--- src/rtl/calc_mode_ctrl_if.sv ---
// Calculator control bus: raw buttons and switches in, mux select, operand
// bus and status out.
interface calc_mode_ctrl_if #(
  parameter int SW_W = 10
);
  logic [1:0]      PB;
  logic [SW_W-1:0] SW;
  logic [1:0]      sel;
  logic [SW_W-1:0] op;
  logic            held;
  logic            mode_chg;
  logic [1:0]      press;

  // The board/stimulus side drives the buttons and switches.
  modport master (
    output PB, SW,
    input  sel, op, held, mode_chg, press
  );

  // The controller consumes the buttons and switches and drives the datapath.
  modport slave (
    input  PB, SW,
    output sel, op, held, mode_chg, press
  );
endinterface

--- src/rtl/calc_mode_ctrl.sv ---
// Sequencing controller for the switch calculator datapath.
// Each pushbutton is synchronised, debounced and edge-detected into a
// one-cycle press pulse. PB[0] steps the datapath mode (arith -> logic ->
// compare). PB[1] toggles an operand hold that freezes op while the
// switches move.
module calc_mode_ctrl #(
  parameter int DEBOUNCE_CYCLES = 500000,  // must be >= 2
  parameter int SW_W            = 10
) (
  input logic            clk,
  input logic            rst,
  calc_mode_ctrl_if.slave bus
);

  localparam int                CNT_W    = $clog2(DEBOUNCE_CYCLES + 1);
  localparam logic [CNT_W-1:0]  CNT_LAST = CNT_W'(DEBOUNCE_CYCLES - 1);

  // The mode encoding is the mux select itself, so sel needs no decode.
  typedef enum logic [1:0] {
    ARITH   = 2'b00,
    LOGIC   = 2'b01,
    CMP     = 2'b10,
    ILLEGAL = 2'b11
  } mode_t;

  logic [1:0]       sync1;
  logic [1:0]       sync2;
  logic [1:0]       deb;
  logic [1:0]       press_q;
  logic [CNT_W-1:0] cnt [2];

  mode_t            mode;
  logic             mode_chg_q;
  logic             held_q;
  logic [SW_W-1:0]  op_q;

  // Synchronise, debounce and detect the debounced press edge per button.
  // NOTE: sequential state uses non-blocking assignments so every flop
  // samples pre-edge values, which makes the two-flop synchroniser a real
  // two-stage pipeline instead of collapsing into one flop.
  always_ff @(posedge clk) begin
    if (rst) begin
      // NOTE: the buttons are active-low, so "released" is all ones; resetting
      // these to 0 would fake a press straight out of reset.
      sync1   <= '1;
      sync2   <= '1;
      deb     <= '1;
      press_q <= '0;
      cnt[0]  <= '0;
      cnt[1]  <= '0;
    end else begin
      sync1 <= bus.PB;
      sync2 <= sync1;
      for (int i = 0; i < 2; i++) begin
        press_q[i] <= 1'b0;
        if (sync2[i] == deb[i]) begin
          cnt[i] <= '0;
        end else if (cnt[i] == CNT_LAST) begin
          // This edge is the one on which the count would reach
          // DEBOUNCE_CYCLES, so accept the new level here.
          deb[i]     <= sync2[i];
          cnt[i]     <= '0;
          press_q[i] <= ~sync2[i];
        end else begin
          cnt[i] <= cnt[i] + CNT_W'(1);
        end
      end
    end
  end

  // Mode state machine plus operand hold; every output is a flop.
  always_ff @(posedge clk) begin
    if (rst) begin
      mode       <= ARITH;
      mode_chg_q <= 1'b0;
      held_q     <= 1'b0;
      op_q       <= '0;
    end else begin
      mode_chg_q <= 1'b0;
      unique case (mode)
        ARITH: if (press_q[0]) begin mode <= LOGIC; mode_chg_q <= 1'b1; end
        LOGIC: if (press_q[0]) begin mode <= CMP;   mode_chg_q <= 1'b1; end
        CMP:   if (press_q[0]) begin mode <= ARITH; mode_chg_q <= 1'b1; end
        default: begin
          // Recover from the unused code regardless of the buttons.
          mode       <= ARITH;
          mode_chg_q <= 1'b1;
        end
      endcase

      if (press_q[1]) held_q <= ~held_q;

      // Load while live, on the freeze edge (captures this cycle's SW) and on
      // the release edge (SW appears together with held dropping).
      if (!held_q || press_q[1]) op_q <= bus.SW;
    end
  end

  assign bus.sel      = mode;
  assign bus.mode_chg = mode_chg_q;
  assign bus.held     = held_q;
  assign bus.op       = op_q;
  assign bus.press    = press_q;

endmodule
--- src/flat_wrapper.sv ---
// flat-port wrapper written by rule: the top's interface ports become plain ports
module calc_mode_ctrl_flat 
#(
  parameter int DEBOUNCE_CYCLES = 500000,                 
  parameter int SW_W            = 10
)
  (clk, rst, bus_PB, bus_SW, bus_sel, bus_op, bus_held, bus_mode_chg, bus_press);
  calc_mode_ctrl_if #(.SW_W(SW_W)) bus_i ();
  input logic clk;
  input logic rst;
  input wire logic [$bits(bus_i.PB)-1:0] bus_PB;
  input wire logic [$bits(bus_i.SW)-1:0] bus_SW;
  output wire logic [$bits(bus_i.sel)-1:0] bus_sel;
  output wire logic [$bits(bus_i.op)-1:0] bus_op;
  output wire logic [$bits(bus_i.held)-1:0] bus_held;
  output wire logic [$bits(bus_i.mode_chg)-1:0] bus_mode_chg;
  output wire logic [$bits(bus_i.press)-1:0] bus_press;
  assign bus_i.PB = bus_PB;
  assign bus_i.SW = bus_SW;
  assign bus_sel = bus_i.sel;
  assign bus_op = bus_i.op;
  assign bus_held = bus_i.held;
  assign bus_mode_chg = bus_i.mode_chg;
  assign bus_press = bus_i.press;
  calc_mode_ctrl #(.DEBOUNCE_CYCLES(DEBOUNCE_CYCLES), .SW_W(SW_W)) u_core (.clk(clk), .rst(rst), .bus(bus_i));
endmodule
--- config.mk ---
export PLATFORM = asap7
export DESIGN_NAME = calc_mode_ctrl_flat
export DESIGN_NICKNAME = d
export VERILOG_FILES = /design/src/rtl/calc_mode_ctrl_if.sv /design/src/rtl/calc_mode_ctrl.sv /design/src/flat_wrapper.sv
export SDC_FILE = /design/constraint.sdc
export NUM_CORES = 1
export LEC_CHECK = 0
export BUFFER_PORTS_ARGS = -buffer_cell BUFx2_ASAP7_75t_R
export CORE_ASPECT_RATIO = 2
export CORE_MARGIN = 1.5
export CORE_UTILIZATION = 40
export CORNER = TC
export CTS_CLUSTER_SIZE = 30
export DETAILED_ROUTE_END_ITERATION = 6
export PLACE_DENSITY = 0.71
export SYNTH_ARGS = -nofsm -noshare
export SYNTH_HDL_FRONTEND = slang
export SYNTH_SLANG_ARGS = --single-unit
export TNS_END_PERCENT = 30
--- constraint.sdc ---
# times in ps, capacitances in fF
create_clock -name clk -period 577 [get_ports clk]
set_clock_uncertainty 20 [all_clocks]
set_input_delay 57.7 -clock clk [delete_from_list [all_inputs] [get_ports clk]]
set_output_delay 57.7 -clock clk [all_outputs]
set_load 5 [all_outputs]
==> run metrics, run 1 <==
Max Clk Rate=3010 MHz; Seq. cell area=17.5 µm²; Max Buffers Root-to-Sink=2; antenna-violating nets left=0; HP Class=in -> reg; Synth warnings=1; multi-input logic area=19.1 µm²; DR vias/cell=5.85; vias in the first global route=2589; mapped cell area=39.4 µm²; Worst VDD drop=1.62 mV; hold path startpoint=bus_SW[2]; port bufs=29; Placed Cells=404; Ports=30; Post-synth ARST share=0%; clock latency on the worst-skew pair=63 ps; LEAKAGE=40.3 nW; synthesized flop and latch total=60; CP Launch Type=flip-flop; Inserted Diodes=0; minimum clock period=332 ps; clock-pin slew on the worst setup and hold paths=24 ps; Site Rows=51; worst-path maximum fanout=11; commonest non-fill, non-tap cell in the layout=DFFHQNx1; gr usage total=5.02%; total core area=95.9 µm²; Critical Path End Type=flip-flop; Placed Instance Area=43.2 µm²; CTS tree=built; DIE AREA=171 µm²; H-tree depth=3; final instance area=46.3 µm²; routability cong.=0.497; worst reg2reg path depth=4; largest net degree at the start of global routing=22; Rel. slew slack=54.4%; final hold vios=0; post-DR wirelength/cell=1.52 µm; CTS buffer count=9; CTS root buf=BUFx4; run status=finished, final reports clean; sequential fraction of the synthesis area=44.4%; Critical R2R Launch=u_core.cnt[1][0]$_SDFF_PN0_; Syn Nets=302; share of layout cells above drive strength 1=35.7%; TritonRoute pass-1 iters=2; die width=10.0 µm; Primary FF master, synth=DFFHQNx1; setup TNS=0 ps; Final setup violation count=0; initial core utilization=41.1%; DRC errors left=0; reg2reg setup slack=245 ps; Syn Area/Cell=0.137 µm²; Worst Path Class, Setup=reg -> reg; Die Height=17.0 µm; Power, Total=260 µW; Clock Sink Count=60; DRT iter0 DRCs=39; Vias=2514; fillcell total=515; Synth-to-Final Area Change=17.4%; first-pass GRT wire length=1.10 mm; Final Max Slew Viols=0; Period Utilization, post-route=57.6%; FF-to-FF End=u_core.cnt[1][13]$_SDFF_PN0_; post-synth cell types=27; crit path from=u_core.cnt[1][0]$_SDFF_PN0_; Cells after Synth=288; max cap viols=0; GRT overflow=0; Worst Path Arrival=363 ps; CP Capture Point=u_core.cnt[1][13]$_SDFF_PN0_; final hold slack=4.15 ps; Pwr per Cell Area=5610 nW/µm²; actual slew at the worst max-slew pin=146 ps; final WL=654 µm; CP required=608 ps; most frequent cells in the layout=DFFHQNx1 (60), BUFx2 (39), INVx1 (34); RSZ-0062 raised after global routing=false; Post-Layout Cell Count=430; DP HPWL=489 µm; Nets=337
synthesized netlist by cell type (7+ instances only):
cell type,n,area share [%]
NAND2x1,15,3.3
OAI21x1,16,4.7
AND4x1,7,1.8
OR3x1,26,5.8
AND3x1,25,5.5
OA211x2,16,4.7
XOR2x2,10,4.1
OR2x2,8,1.8
OR4x1,11,2.8
DFFHQNx1,60,44
INVx1,34,3.8
BUFx2,9,1.7
AND2x2,16,3.6
state kept, by name, indices dropped and copies added, names as in the netlist:
signal               flops
u_core.bus.held          1
u_core.deb               2
u_core.bus.mode_chg      1
u_core.cnt              38
u_core.bus.sel           2
u_core.sync2             2
u_core.sync1             2
u_core.bus.op           10
u_core.bus.press         2
power by group:
group | switching (mW) | total [mW] | internal [mW]
Sequential | 0.000768 | 0.124 | 0.123
Clock | 0.0519 | 0.125 | 0.0736
Combinational | 0.00524 | 0.0103 | 0.00500
routing by layer:
layer | wire (µm) | share of wire (%) | vias up | track usage, %
M7 | 0 | 0 | - | 0
M4 | 39 | 6.0 | 27 | 2.08
M6 | 0 | 0 | 0 | 0
M1 | - | - | 1070 | -
M2 | 216 | 33 | 1328 | 8.39
M3 | 371 | 57 | 89 | 11.5
M5 | 27 | 4.1 | 0 | 2.22
cell families after synthesis:
family                    Yosys count  share of synthesized area (%)
and+or+nand+nor                   125                           29.7
DFF                                60                           44.4
buffers and inverters              49                           7.21
AOI/OAI and AO/OA                  42                           13.9
xor gates and xnor gates           12                           4.88
metrics by stage:
stage | utilization [%] | worst slack, ps
final | 48.2 | 245
after global routing | 48.2 | 234
after CTS | 47.7 | 247
after detailed placement | 45.0 | 246
after global placement | 45.0 | 248
after floorplan | - | 298
repair_timing:
item	4_1_cts	5_1_grt
setup buffers	0	0
resized for setup	0	0
hold buffers	3	7
hold endpoints to repair	3	7
critical path, cell delays in order, from the launching register on:
cell	delay, ps
DFFHQNx1	72
OR5x1	83
OR3x1	75
XOR2x2	48
AND2x2	19
cell type report:
cell class / count / share of cell area (%)
repair buffers: 39 / 6.14
clock inverters: 4 / 0.851
inverters: 34 / 3.21
flip-flops and latches: 60 / 37.8
clock buffers: 12 / 4.32
well taps: 102 / 6.43
multi-input cells: 179 / 41.2
worst min-delay path by stage:
stage / to / slack, ps / depth (start not counted)
floorplan: u_core.sync2[0]$_SDFF_PP1_ / 26 / 1
global placement: u_core.sync2[0]$_SDFF_PP1_ / 26 / 1
detailed placement: u_core.sync2[0]$_SDFF_PP1_ / 26 / 1
CTS: u_core.bus.op[1]$_SDFFE_PP0P_ / 2 / 2
global route: u_core.bus.op[7]$_SDFFE_PP0P_ / 0.1 / 2
finish: u_core.bus.op[2]$_SDFFE_PP0P_ / 4 / 2
(Power assumes the default switching activity.)
==> inputs of run 2 (changes only) <==
--- a/config.mk
+++ b/config.mk
@@ -5,6 +5,7 @@
 export SDC_FILE = /design/constraint.sdc
 export NUM_CORES = 1
 export LEC_CHECK = 0
+export ABC_AREA = 1
 export BUFFER_PORTS_ARGS = -buffer_cell BUFx2_ASAP7_75t_R
 export CORE_ASPECT_RATIO = 2
 export CORE_MARGIN = 1.5
@@ -12,7 +13,7 @@
 export CORNER = TC
 export CTS_CLUSTER_SIZE = 30
 export DETAILED_ROUTE_END_ITERATION = 6
-export PLACE_DENSITY = 0.71
+export PLACE_DENSITY = 0.7
 export SYNTH_ARGS = -nofsm -noshare
 export SYNTH_HDL_FRONTEND = slang
 export SYNTH_SLANG_ARGS = --single-unit
==> constraint.sdc (replaced) <==
# times in ps, capacitances in fF
create_clock -name clk -period 330 [get_ports clk]
set_clock_uncertainty 20 [all_clocks]
set_input_delay 33 -clock clk [delete_from_list [all_inputs] [get_ports clk]]
set_output_delay 33 -clock clk [all_outputs]
set_load 5 [all_outputs]
==> run metrics, run 2 <==
run status=finished, final reports clean (unchanged); total core area=119 µm² (was 95.9 µm²); Reg with most FFs=u_core.cnt (unchanged); mapped cell area=48.4 µm² (was 39.4 µm²); max cap viols=0 (unchanged); LEAKAGE=47.3 nW (was 40.3 nW); Post-Layout Cell Count=550 (was 430); pre-CTS setup slack=52.2 ps (was 246 ps); clock latency on the worst-skew pair=63 ps (about the same); CP required=361 ps (was 608 ps); minimum clock period=275 ps (was 332 ps); Clock Sink Count=60 (unchanged); CTS root buf=BUFx4 (unchanged); Placed Cells=516 (was 404); fin worst setup slack=54.6 ps (was 245 ps); CTS tree=built (unchanged); Synth warnings=1 (unchanged); top cell type's share of synthesized area=36.2% (was 44.4%); DRT iter0 DRCs=40 (was 39); antenna-violating nets left=0 (unchanged); FF-to-FF End=u_core.cnt[1][8]$_SDFF_PN0_ (was u_core.cnt[1][13]$_SDFF_PN0_); Period Utilization, post-route=83.5% (was 57.6%); dominant cells by area after synthesis=DFFHQNx1 (36%), NOR2x1 (11%), NAND2x1 (10%) (was DFFHQNx1 (44%), OR3x1 (5.8%), AND3x1 (5.5%)); utilization after layout=48.1% (was 48.2%); Rel. slew slack=72.2% (was 54.4%); Pwr per Cell Area=8580 nW/µm² (was 5610 nW/µm²); final instance area=57.2 µm² (was 46.3 µm²); Worst VDD drop=3.30 mV (was 1.62 mV); actual slew at the worst max-slew pin=88.8 ps (was 146 ps); Power, Total=491 µW (was 260 µW); Setup Buffers After CTS=0 (unchanged); DP HPWL=633 µm (was 489 µm); Primary FF master, synth=DFFHQNx1 (unchanged); sequential fraction of the synthesis area=36.2% (was 44.4%); Inserted Diodes=0 (unchanged); Vias=2975 (was 2514); die width=10.8 µm (was 10.0 µm); gr usage total=5.19% (was 5.02%); commonest non-fill, non-tap cell in the layout=DFFHQNx1 (unchanged); H-tree depth=3 (unchanged); CP Launch Type=flip-flop (unchanged); final hold slack=6.78 ps (was 4.15 ps); post-DR wirelength/cell=1.44 µm (was 1.52 µm); share of layout cells above drive strength 1=30.7% (was 35.7%); vias in the first global route=3127 (was 2589); final WL=791 µm (was 654 µm); post-synth cell types=29 (was 27); Max Buffers Root-to-Sink=2 (unchanged); DIE AREA=200 µm² (was 171 µm²); reg2reg setup slack=55 ps (was 245 ps); hold path depth=4 (was 2); Die Height=18.6 µm (was 17.0 µm); uppermost layer routed=M5 (unchanged); Critical Path End Type=flip-flop (unchanged); TritonRoute pass-1 iters=2 (unchanged); largest net degree at the start of global routing=19 (was 22); WL M3=490 µm (was 371 µm); Critical R2R Launch=u_core.cnt[1][0]$_SDFF_PN0_ (unchanged); CTS buffer count=9 (unchanged); synth cell count leaders=DFFHQNx1 (60), NOR2x1 (59), NAND2x1 (57), INVx1 (55), AOI21x1 (18) (was DFFHQNx1 (60), INVx1 (34), OR3x1 (26), AND3x1 (25)); GRT overflow=0 (unchanged); first-pass GRT wire length=1.32 mm (was 1.10 mm); Routed M4 length=29 µm (was 39 µm); RSZ-0062 raised after global routing=false (unchanged); routability cong.=0.539 (was 0.497); initial core utilization=40.7% (was 41.1%); Hold EP=u_core.bus.held$_SDFFE_PP0P_ (was u_core.bus.op[2]$_SDFFE_PP0P_); most frequent cells in the layout=DFFHQNx1 (60), NOR2x1 (59), NAND2x1 (57) (was DFFHQNx1 (60), BUFx2 (39), INVx1 (34)); Ports=30 (unchanged); Placed Instance Area=53.2 µm² (was 43.2 µm²); Worst Path Class, Setup=reg -> reg (unchanged); Final Max Slew Viols=0 (unchanged); Nets=445 (was 337); worst reg2reg path depth=6 (was 4); final hold vios=0 (unchanged); M2 wire length=237 µm (was 216 µm); Post-synth ARST share=0% (unchanged); worst-path maximum fanout=5 (was 11); port bufs=29 (unchanged); Synth-to-Final Area Change=18.3% (was 17.4%); setup TNS=0 ps (unchanged); Cells after Synth=379 (was 288); Final setup violation count=0 (unchanged); DR vias/cell=5.41 (was 5.85); most common cell in the netlist=DFFHQNx1 (unchanged); max reg flops=38 (unchanged); Worst Path Arrival=306 ps (was 363 ps); hold path startpoint=rst (was bus_SW[2]); synthesized flop and latch total=60 (unchanged); clock-pin slew on the worst setup and hold paths=22 ps (was 24 ps); Yosys top cell by area=DFFHQNx1 (unchanged); DRC errors left=0 (unchanged); Syn Nets=393 (was 302); Site Rows=57 (was 51); Syn Area/Cell=0.128 µm² (was 0.137 µm²); fillcell total=618 (was 515); Max Clk Rate=3630 MHz (was 3010 MHz); HP Class=in -> reg (unchanged)
## run 2: changes by cell type after synthesis, moves of 11 or more
cell,previous run,this run
INVx1,34,55
AND3x1,25,13
OR4x1,11,0
AOI21x1,0,18
NAND2x1,15,57
NOR2x1,5,59
OR3x1,26,0
AO21x1,1,15
## run 2: logic make-up after synthesis
kind of cell              synth area share (%)
and+or+nand+nor                           39.5
AOI/OAI and AO/OA                         12.6
DFF                                       36.2
xor gates and xnor gates                  3.98
buffers and inverters                     7.81
## run 2: cell type report
cell class,count,area [µm²],area share [%]
multi-input cells,249,27.1,47.3
flip-flops and latches,60,17.5,30.6
repair buffers,52,3.92,6.86
well taps,114,3.32,5.81
inverters,59,2.64,4.61
clock buffers,13,2.43,4.26
clock inverters,3,0.306,0.535
## run 2: worst max-delay path by stage
| stage | startpoint | to | slack [ps] |
|---|---|---|---|
| after floorplan | u_core.cnt[1][12]$_SDFF_PN0_ | u_core.cnt[1][2]$_SDFF_PN0_ | 63 |
| after global placement | u_core.cnt[0][5]$_SDFF_PN0_ | u_core.cnt[0][15]$_SDFF_PN0_ | 59 |
| after detailed placement | u_core.cnt[1][0]$_SDFF_PN0_ | u_core.cnt[1][8]$_SDFF_PN0_ | 52 |
| after CTS | u_core.cnt[1][0]$_SDFF_PN0_ | u_core.cnt[1][8]$_SDFF_PN0_ | 54 |
| after global routing | u_core.cnt[1][0]$_SDFF_PN0_ | u_core.cnt[1][8]$_SDFF_PN0_ | 45 |
| final | u_core.cnt[1][0]$_SDFF_PN0_ | u_core.cnt[1][8]$_SDFF_PN0_ | 55 |
## run 2: where the power goes
group	leakage, nW	internal, mW	switching [mW]
clock	3.91	0.157	0.0926
combinational	30.1	0.0117	0.0123
sequential	13.2	0.216	0.00125
total	47.3	0.384	0.106
## run 2: what timing repair did
| item | in CTS | in global routing |
|---|---|---|
| hold endpoints to repair | 17 | 0 |
| gates resized for setup | 0 | 0 |
| hold buffers | 18 | 0 |
## run 2: critical path, cell delays in order (launching register included)
cell      delay, ps
DFFHQNx1         69
NOR2x2           28
NAND2x1          34
NOR2x1           35
NAND2x1          26
XNOR2x2          39
NOR2x1           11
## run 2: layer usage
| metal | GRT usage (%) | vias to the layer above |
|---|---|---|
| M2 | 7.95 | 1581 |
| M7 | 0 | - |
| M5 | 2.31 | 0 |
| M3 | 13.0 | 81 |
| M1 | - | 1280 |
| M4 | 1.35 | 33 |
| M6 | 0 | 0 |
==> inputs of run 3 (changes only) <==
==> constraint.sdc (replaced) <==
# times in ps, capacitances in fF
create_clock -name clk -period 280 [get_ports clk]
set_clock_uncertainty 20 [all_clocks]
set_input_delay 28 -clock clk [delete_from_list [all_inputs] [get_ports clk]]
set_output_delay 28 -clock clk [all_outputs]
set_load 5 [all_outputs]
==> run metrics, run 3 (synthesized netlist as in run 2, its figures left out) <==
run status=finished, final reports clean (unchanged); Period Utilization, post-route=95.5% (was 83.5%); hold path depth=4 (unchanged); worst-path maximum fanout=8 (was 5); Worst Path Class, Setup=reg -> reg (unchanged); vias in the first global route=3147 (was 3127); Worst VDD drop=2.97 mV (was 3.30 mV); commonest non-fill, non-tap cell in the layout=DFFHQNx1 (unchanged); Inserted Diodes=0 (unchanged); Vias=3036 (was 2975); reg2reg setup slack=13 ps (was 55 ps); CP Launch Type=flip-flop (unchanged); WL M3=505 µm (was 490 µm); Worst path max stage delay=66 ps (was 69 ps); Clock Sink Count=60 (unchanged); Reg with most FFs=u_core.cnt (unchanged); Worst Path Arrival=299 ps (was 306 ps); post-DR wirelength/cell=1.46 µm (was 1.44 µm); final WL=828 µm (was 791 µm); RSZ-0062 raised after global routing=false (unchanged); GRT overflow=0 (unchanged); Hold EP=u_core.bus.op[2]$_SDFFE_PP0P_ (was u_core.bus.held$_SDFFE_PP0P_); Max Buffers Root-to-Sink=2 (unchanged); TritonRoute pass-1 iters=2 (unchanged); CP cell instances=INVx1 -> NOR2x1 -> NAND3x1 -> NOR2x1 -> AOI21x1 -> BUFx3 -> AND3x4 (was NOR2x2 -> NAND2x1 -> NOR2x1 -> NAND2x1 -> XNOR2x2 -> NOR2x1); CTS buffer count=9 (unchanged); HP Class=in -> reg (unchanged); actual slew at the worst max-slew pin=79.4 ps (was 88.8 ps); Pwr per Cell Area=9740 nW/µm² (was 8580 nW/µm²); Nets=462 (was 445); minimum clock period=267 ps (was 275 ps); port bufs=29 (unchanged); setup TNS=0 ps (unchanged); FF-to-FF End=u_core.cnt[1][11]$_SDFF_PN0_ (was u_core.cnt[1][8]$_SDFF_PN0_); Crit path top cell by count=NOR2x1; clock-pin slew on the worst setup and hold paths=26 ps (was 22 ps); Die Height=18.6 µm (unchanged); Rel. slew slack=75.2% (was 72.2%); Max Clk Rate=3740 MHz (was 3630 MHz); uppermost layer routed=M5 (unchanged); Final Max Slew Viols=0 (unchanged); Site Rows=57 (unchanged); CTS tree=built (unchanged); worst reg2reg path depth=7 (was 6); Critical Path End Type=flip-flop (unchanged); pre-CTS setup slack=13.9 ps (was 52.2 ps); hold path startpoint=bus_SW[2] (was rst); Routed M4 length=33 µm (was 29 µm); CTS root buf=BUFx4 (unchanged); most frequent cells in the layout=DFFHQNx1 (60), NOR2x1 (59), NAND2x1 (57) (unchanged); final instance area=59.0 µm² (was 57.2 µm²); Placed Instance Area=54.5 µm² (was 53.2 µm²); LEAKAGE=50.3 nW (was 47.3 nW); Synth-to-Final Area Change=22.0% (was 18.3%); DRC errors left=0 (unchanged); max reg flops=38 (unchanged); initial core utilization=40.7% (unchanged); H-tree depth=3 (unchanged); Critical R2R Launch=u_core.cnt[1][7]$_SDFF_PN0_ (was u_core.cnt[1][0]$_SDFF_PN0_); DR vias/cell=5.35 (was 5.41); max cap viols=0 (unchanged); CP max-delay cell=DFFHQNx1 (unchanged); M2 wire length=246 µm (was 237 µm); die width=10.8 µm (unchanged); share of layout cells above drive strength 1=33.3% (was 30.7%); DIE AREA=200 µm² (unchanged); clock latency on the worst-skew pair=64 ps (was 63 ps); first-pass GRT wire length=1.36 mm (was 1.32 mm); Power, Total=575 µW (was 491 µW); CP required=311 ps (was 361 ps); routability cong.=0.534 (was 0.539); antenna-violating nets left=0 (unchanged); DP HPWL=652 µm (was 633 µm); largest net degree at the start of global routing=15 (was 19); final hold vios=0 (unchanged); total core area=119 µm² (unchanged); Final setup violation count=0 (unchanged); DRT iter0 DRCs=51 (was 40); fin worst setup slack=12.6 ps (was 54.6 ps); gr usage total=5.46% (was 5.19%); Ports=30 (unchanged)
run 3: cell count changes in the layout (fill, tap and decap cells not counted), sizes merged:
cell / previous run / this run
BUF: 65 / 81
INV: 62 / 61
CKINVDC: 0 / 2
run 3: how the worst max path moves through the flow:
stage | slack (ps) | start | to
2_1_floorplan | 13 | u_core.cnt[1][12]$_SDFF_PN0_ | u_core.cnt[1][2]$_SDFF_PN0_
3_3_place_gp | 15 | u_core.cnt[0][8]$_SDFF_PN0_ | u_core.cnt[0][14]$_SDFF_PN0_
3_5_place_dp | 14 | u_core.cnt[1][7]$_SDFF_PN0_ | u_core.cnt[1][11]$_SDFF_PN0_
4_1_cts | 13 | u_core.cnt[1][7]$_SDFF_PN0_ | u_core.cnt[1][11]$_SDFF_PN0_
5_1_grt | 3 | u_core.cnt[0][7]$_SDFF_PN0_ | u_core.cnt[0][14]$_SDFF_PN0_
6_report | 13 | u_core.cnt[1][7]$_SDFF_PN0_ | u_core.cnt[1][11]$_SDFF_PN0_
run 3: critical path, delay by kind of cell (launching register included):
kind / cells / cell delay, ps
flops: 1 / 66
buf+inv: 2 / 58
compound gates: 1 / 23
simple gates: 4 / 86
run 3: repair_timing:
| action | 4_1_cts | 5_1_grt |
|---|---|---|
| hold endpoints to repair | 19 | 0 |
| gates resized for setup | 0 | 0 |
| hold buffers | 20 | 0 |
| setup buffers | 0 | 0 |
run 3: where the power goes:
part | total [mW] | switching, mW | internal [mW]
sequential | 0.256 | 0.00144 | 0.254
combinational | 0.0288 | 0.0145 | 0.0143
clock | 0.291 | 0.117 | 0.174
run 3: final cells by class:
class                           instances  area [µm²]
Fill cell                             639        59.8
Multi-Input combinational cell        249        27.1
Sequential cell                        60        17.5
Timing Repair Buffer                   69        5.38
Tap cell                              114        3.32
Inverter                               59        2.64
Clock buffer                           12        2.23
Clock inverter                          4       0.860
run 3: metal layers:
layer	vias to the layer above	GRT usage, %
M1	1315	-
M2	1603	8.34
M3	75	13.3
M4	43	1.20
M5	0	3.21
M6	0	0
M7	-	0
run 3: stage by stage:
step,utilization [%],cells,hold WS (ps)
after floorplan,-,379,18.1
after global placement,45.8,531,26.3
after detailed placement,45.8,531,26.0
after CTS,49.7,567,5.34
after global routing,49.7,567,4.07
final,49.7,567,7.92
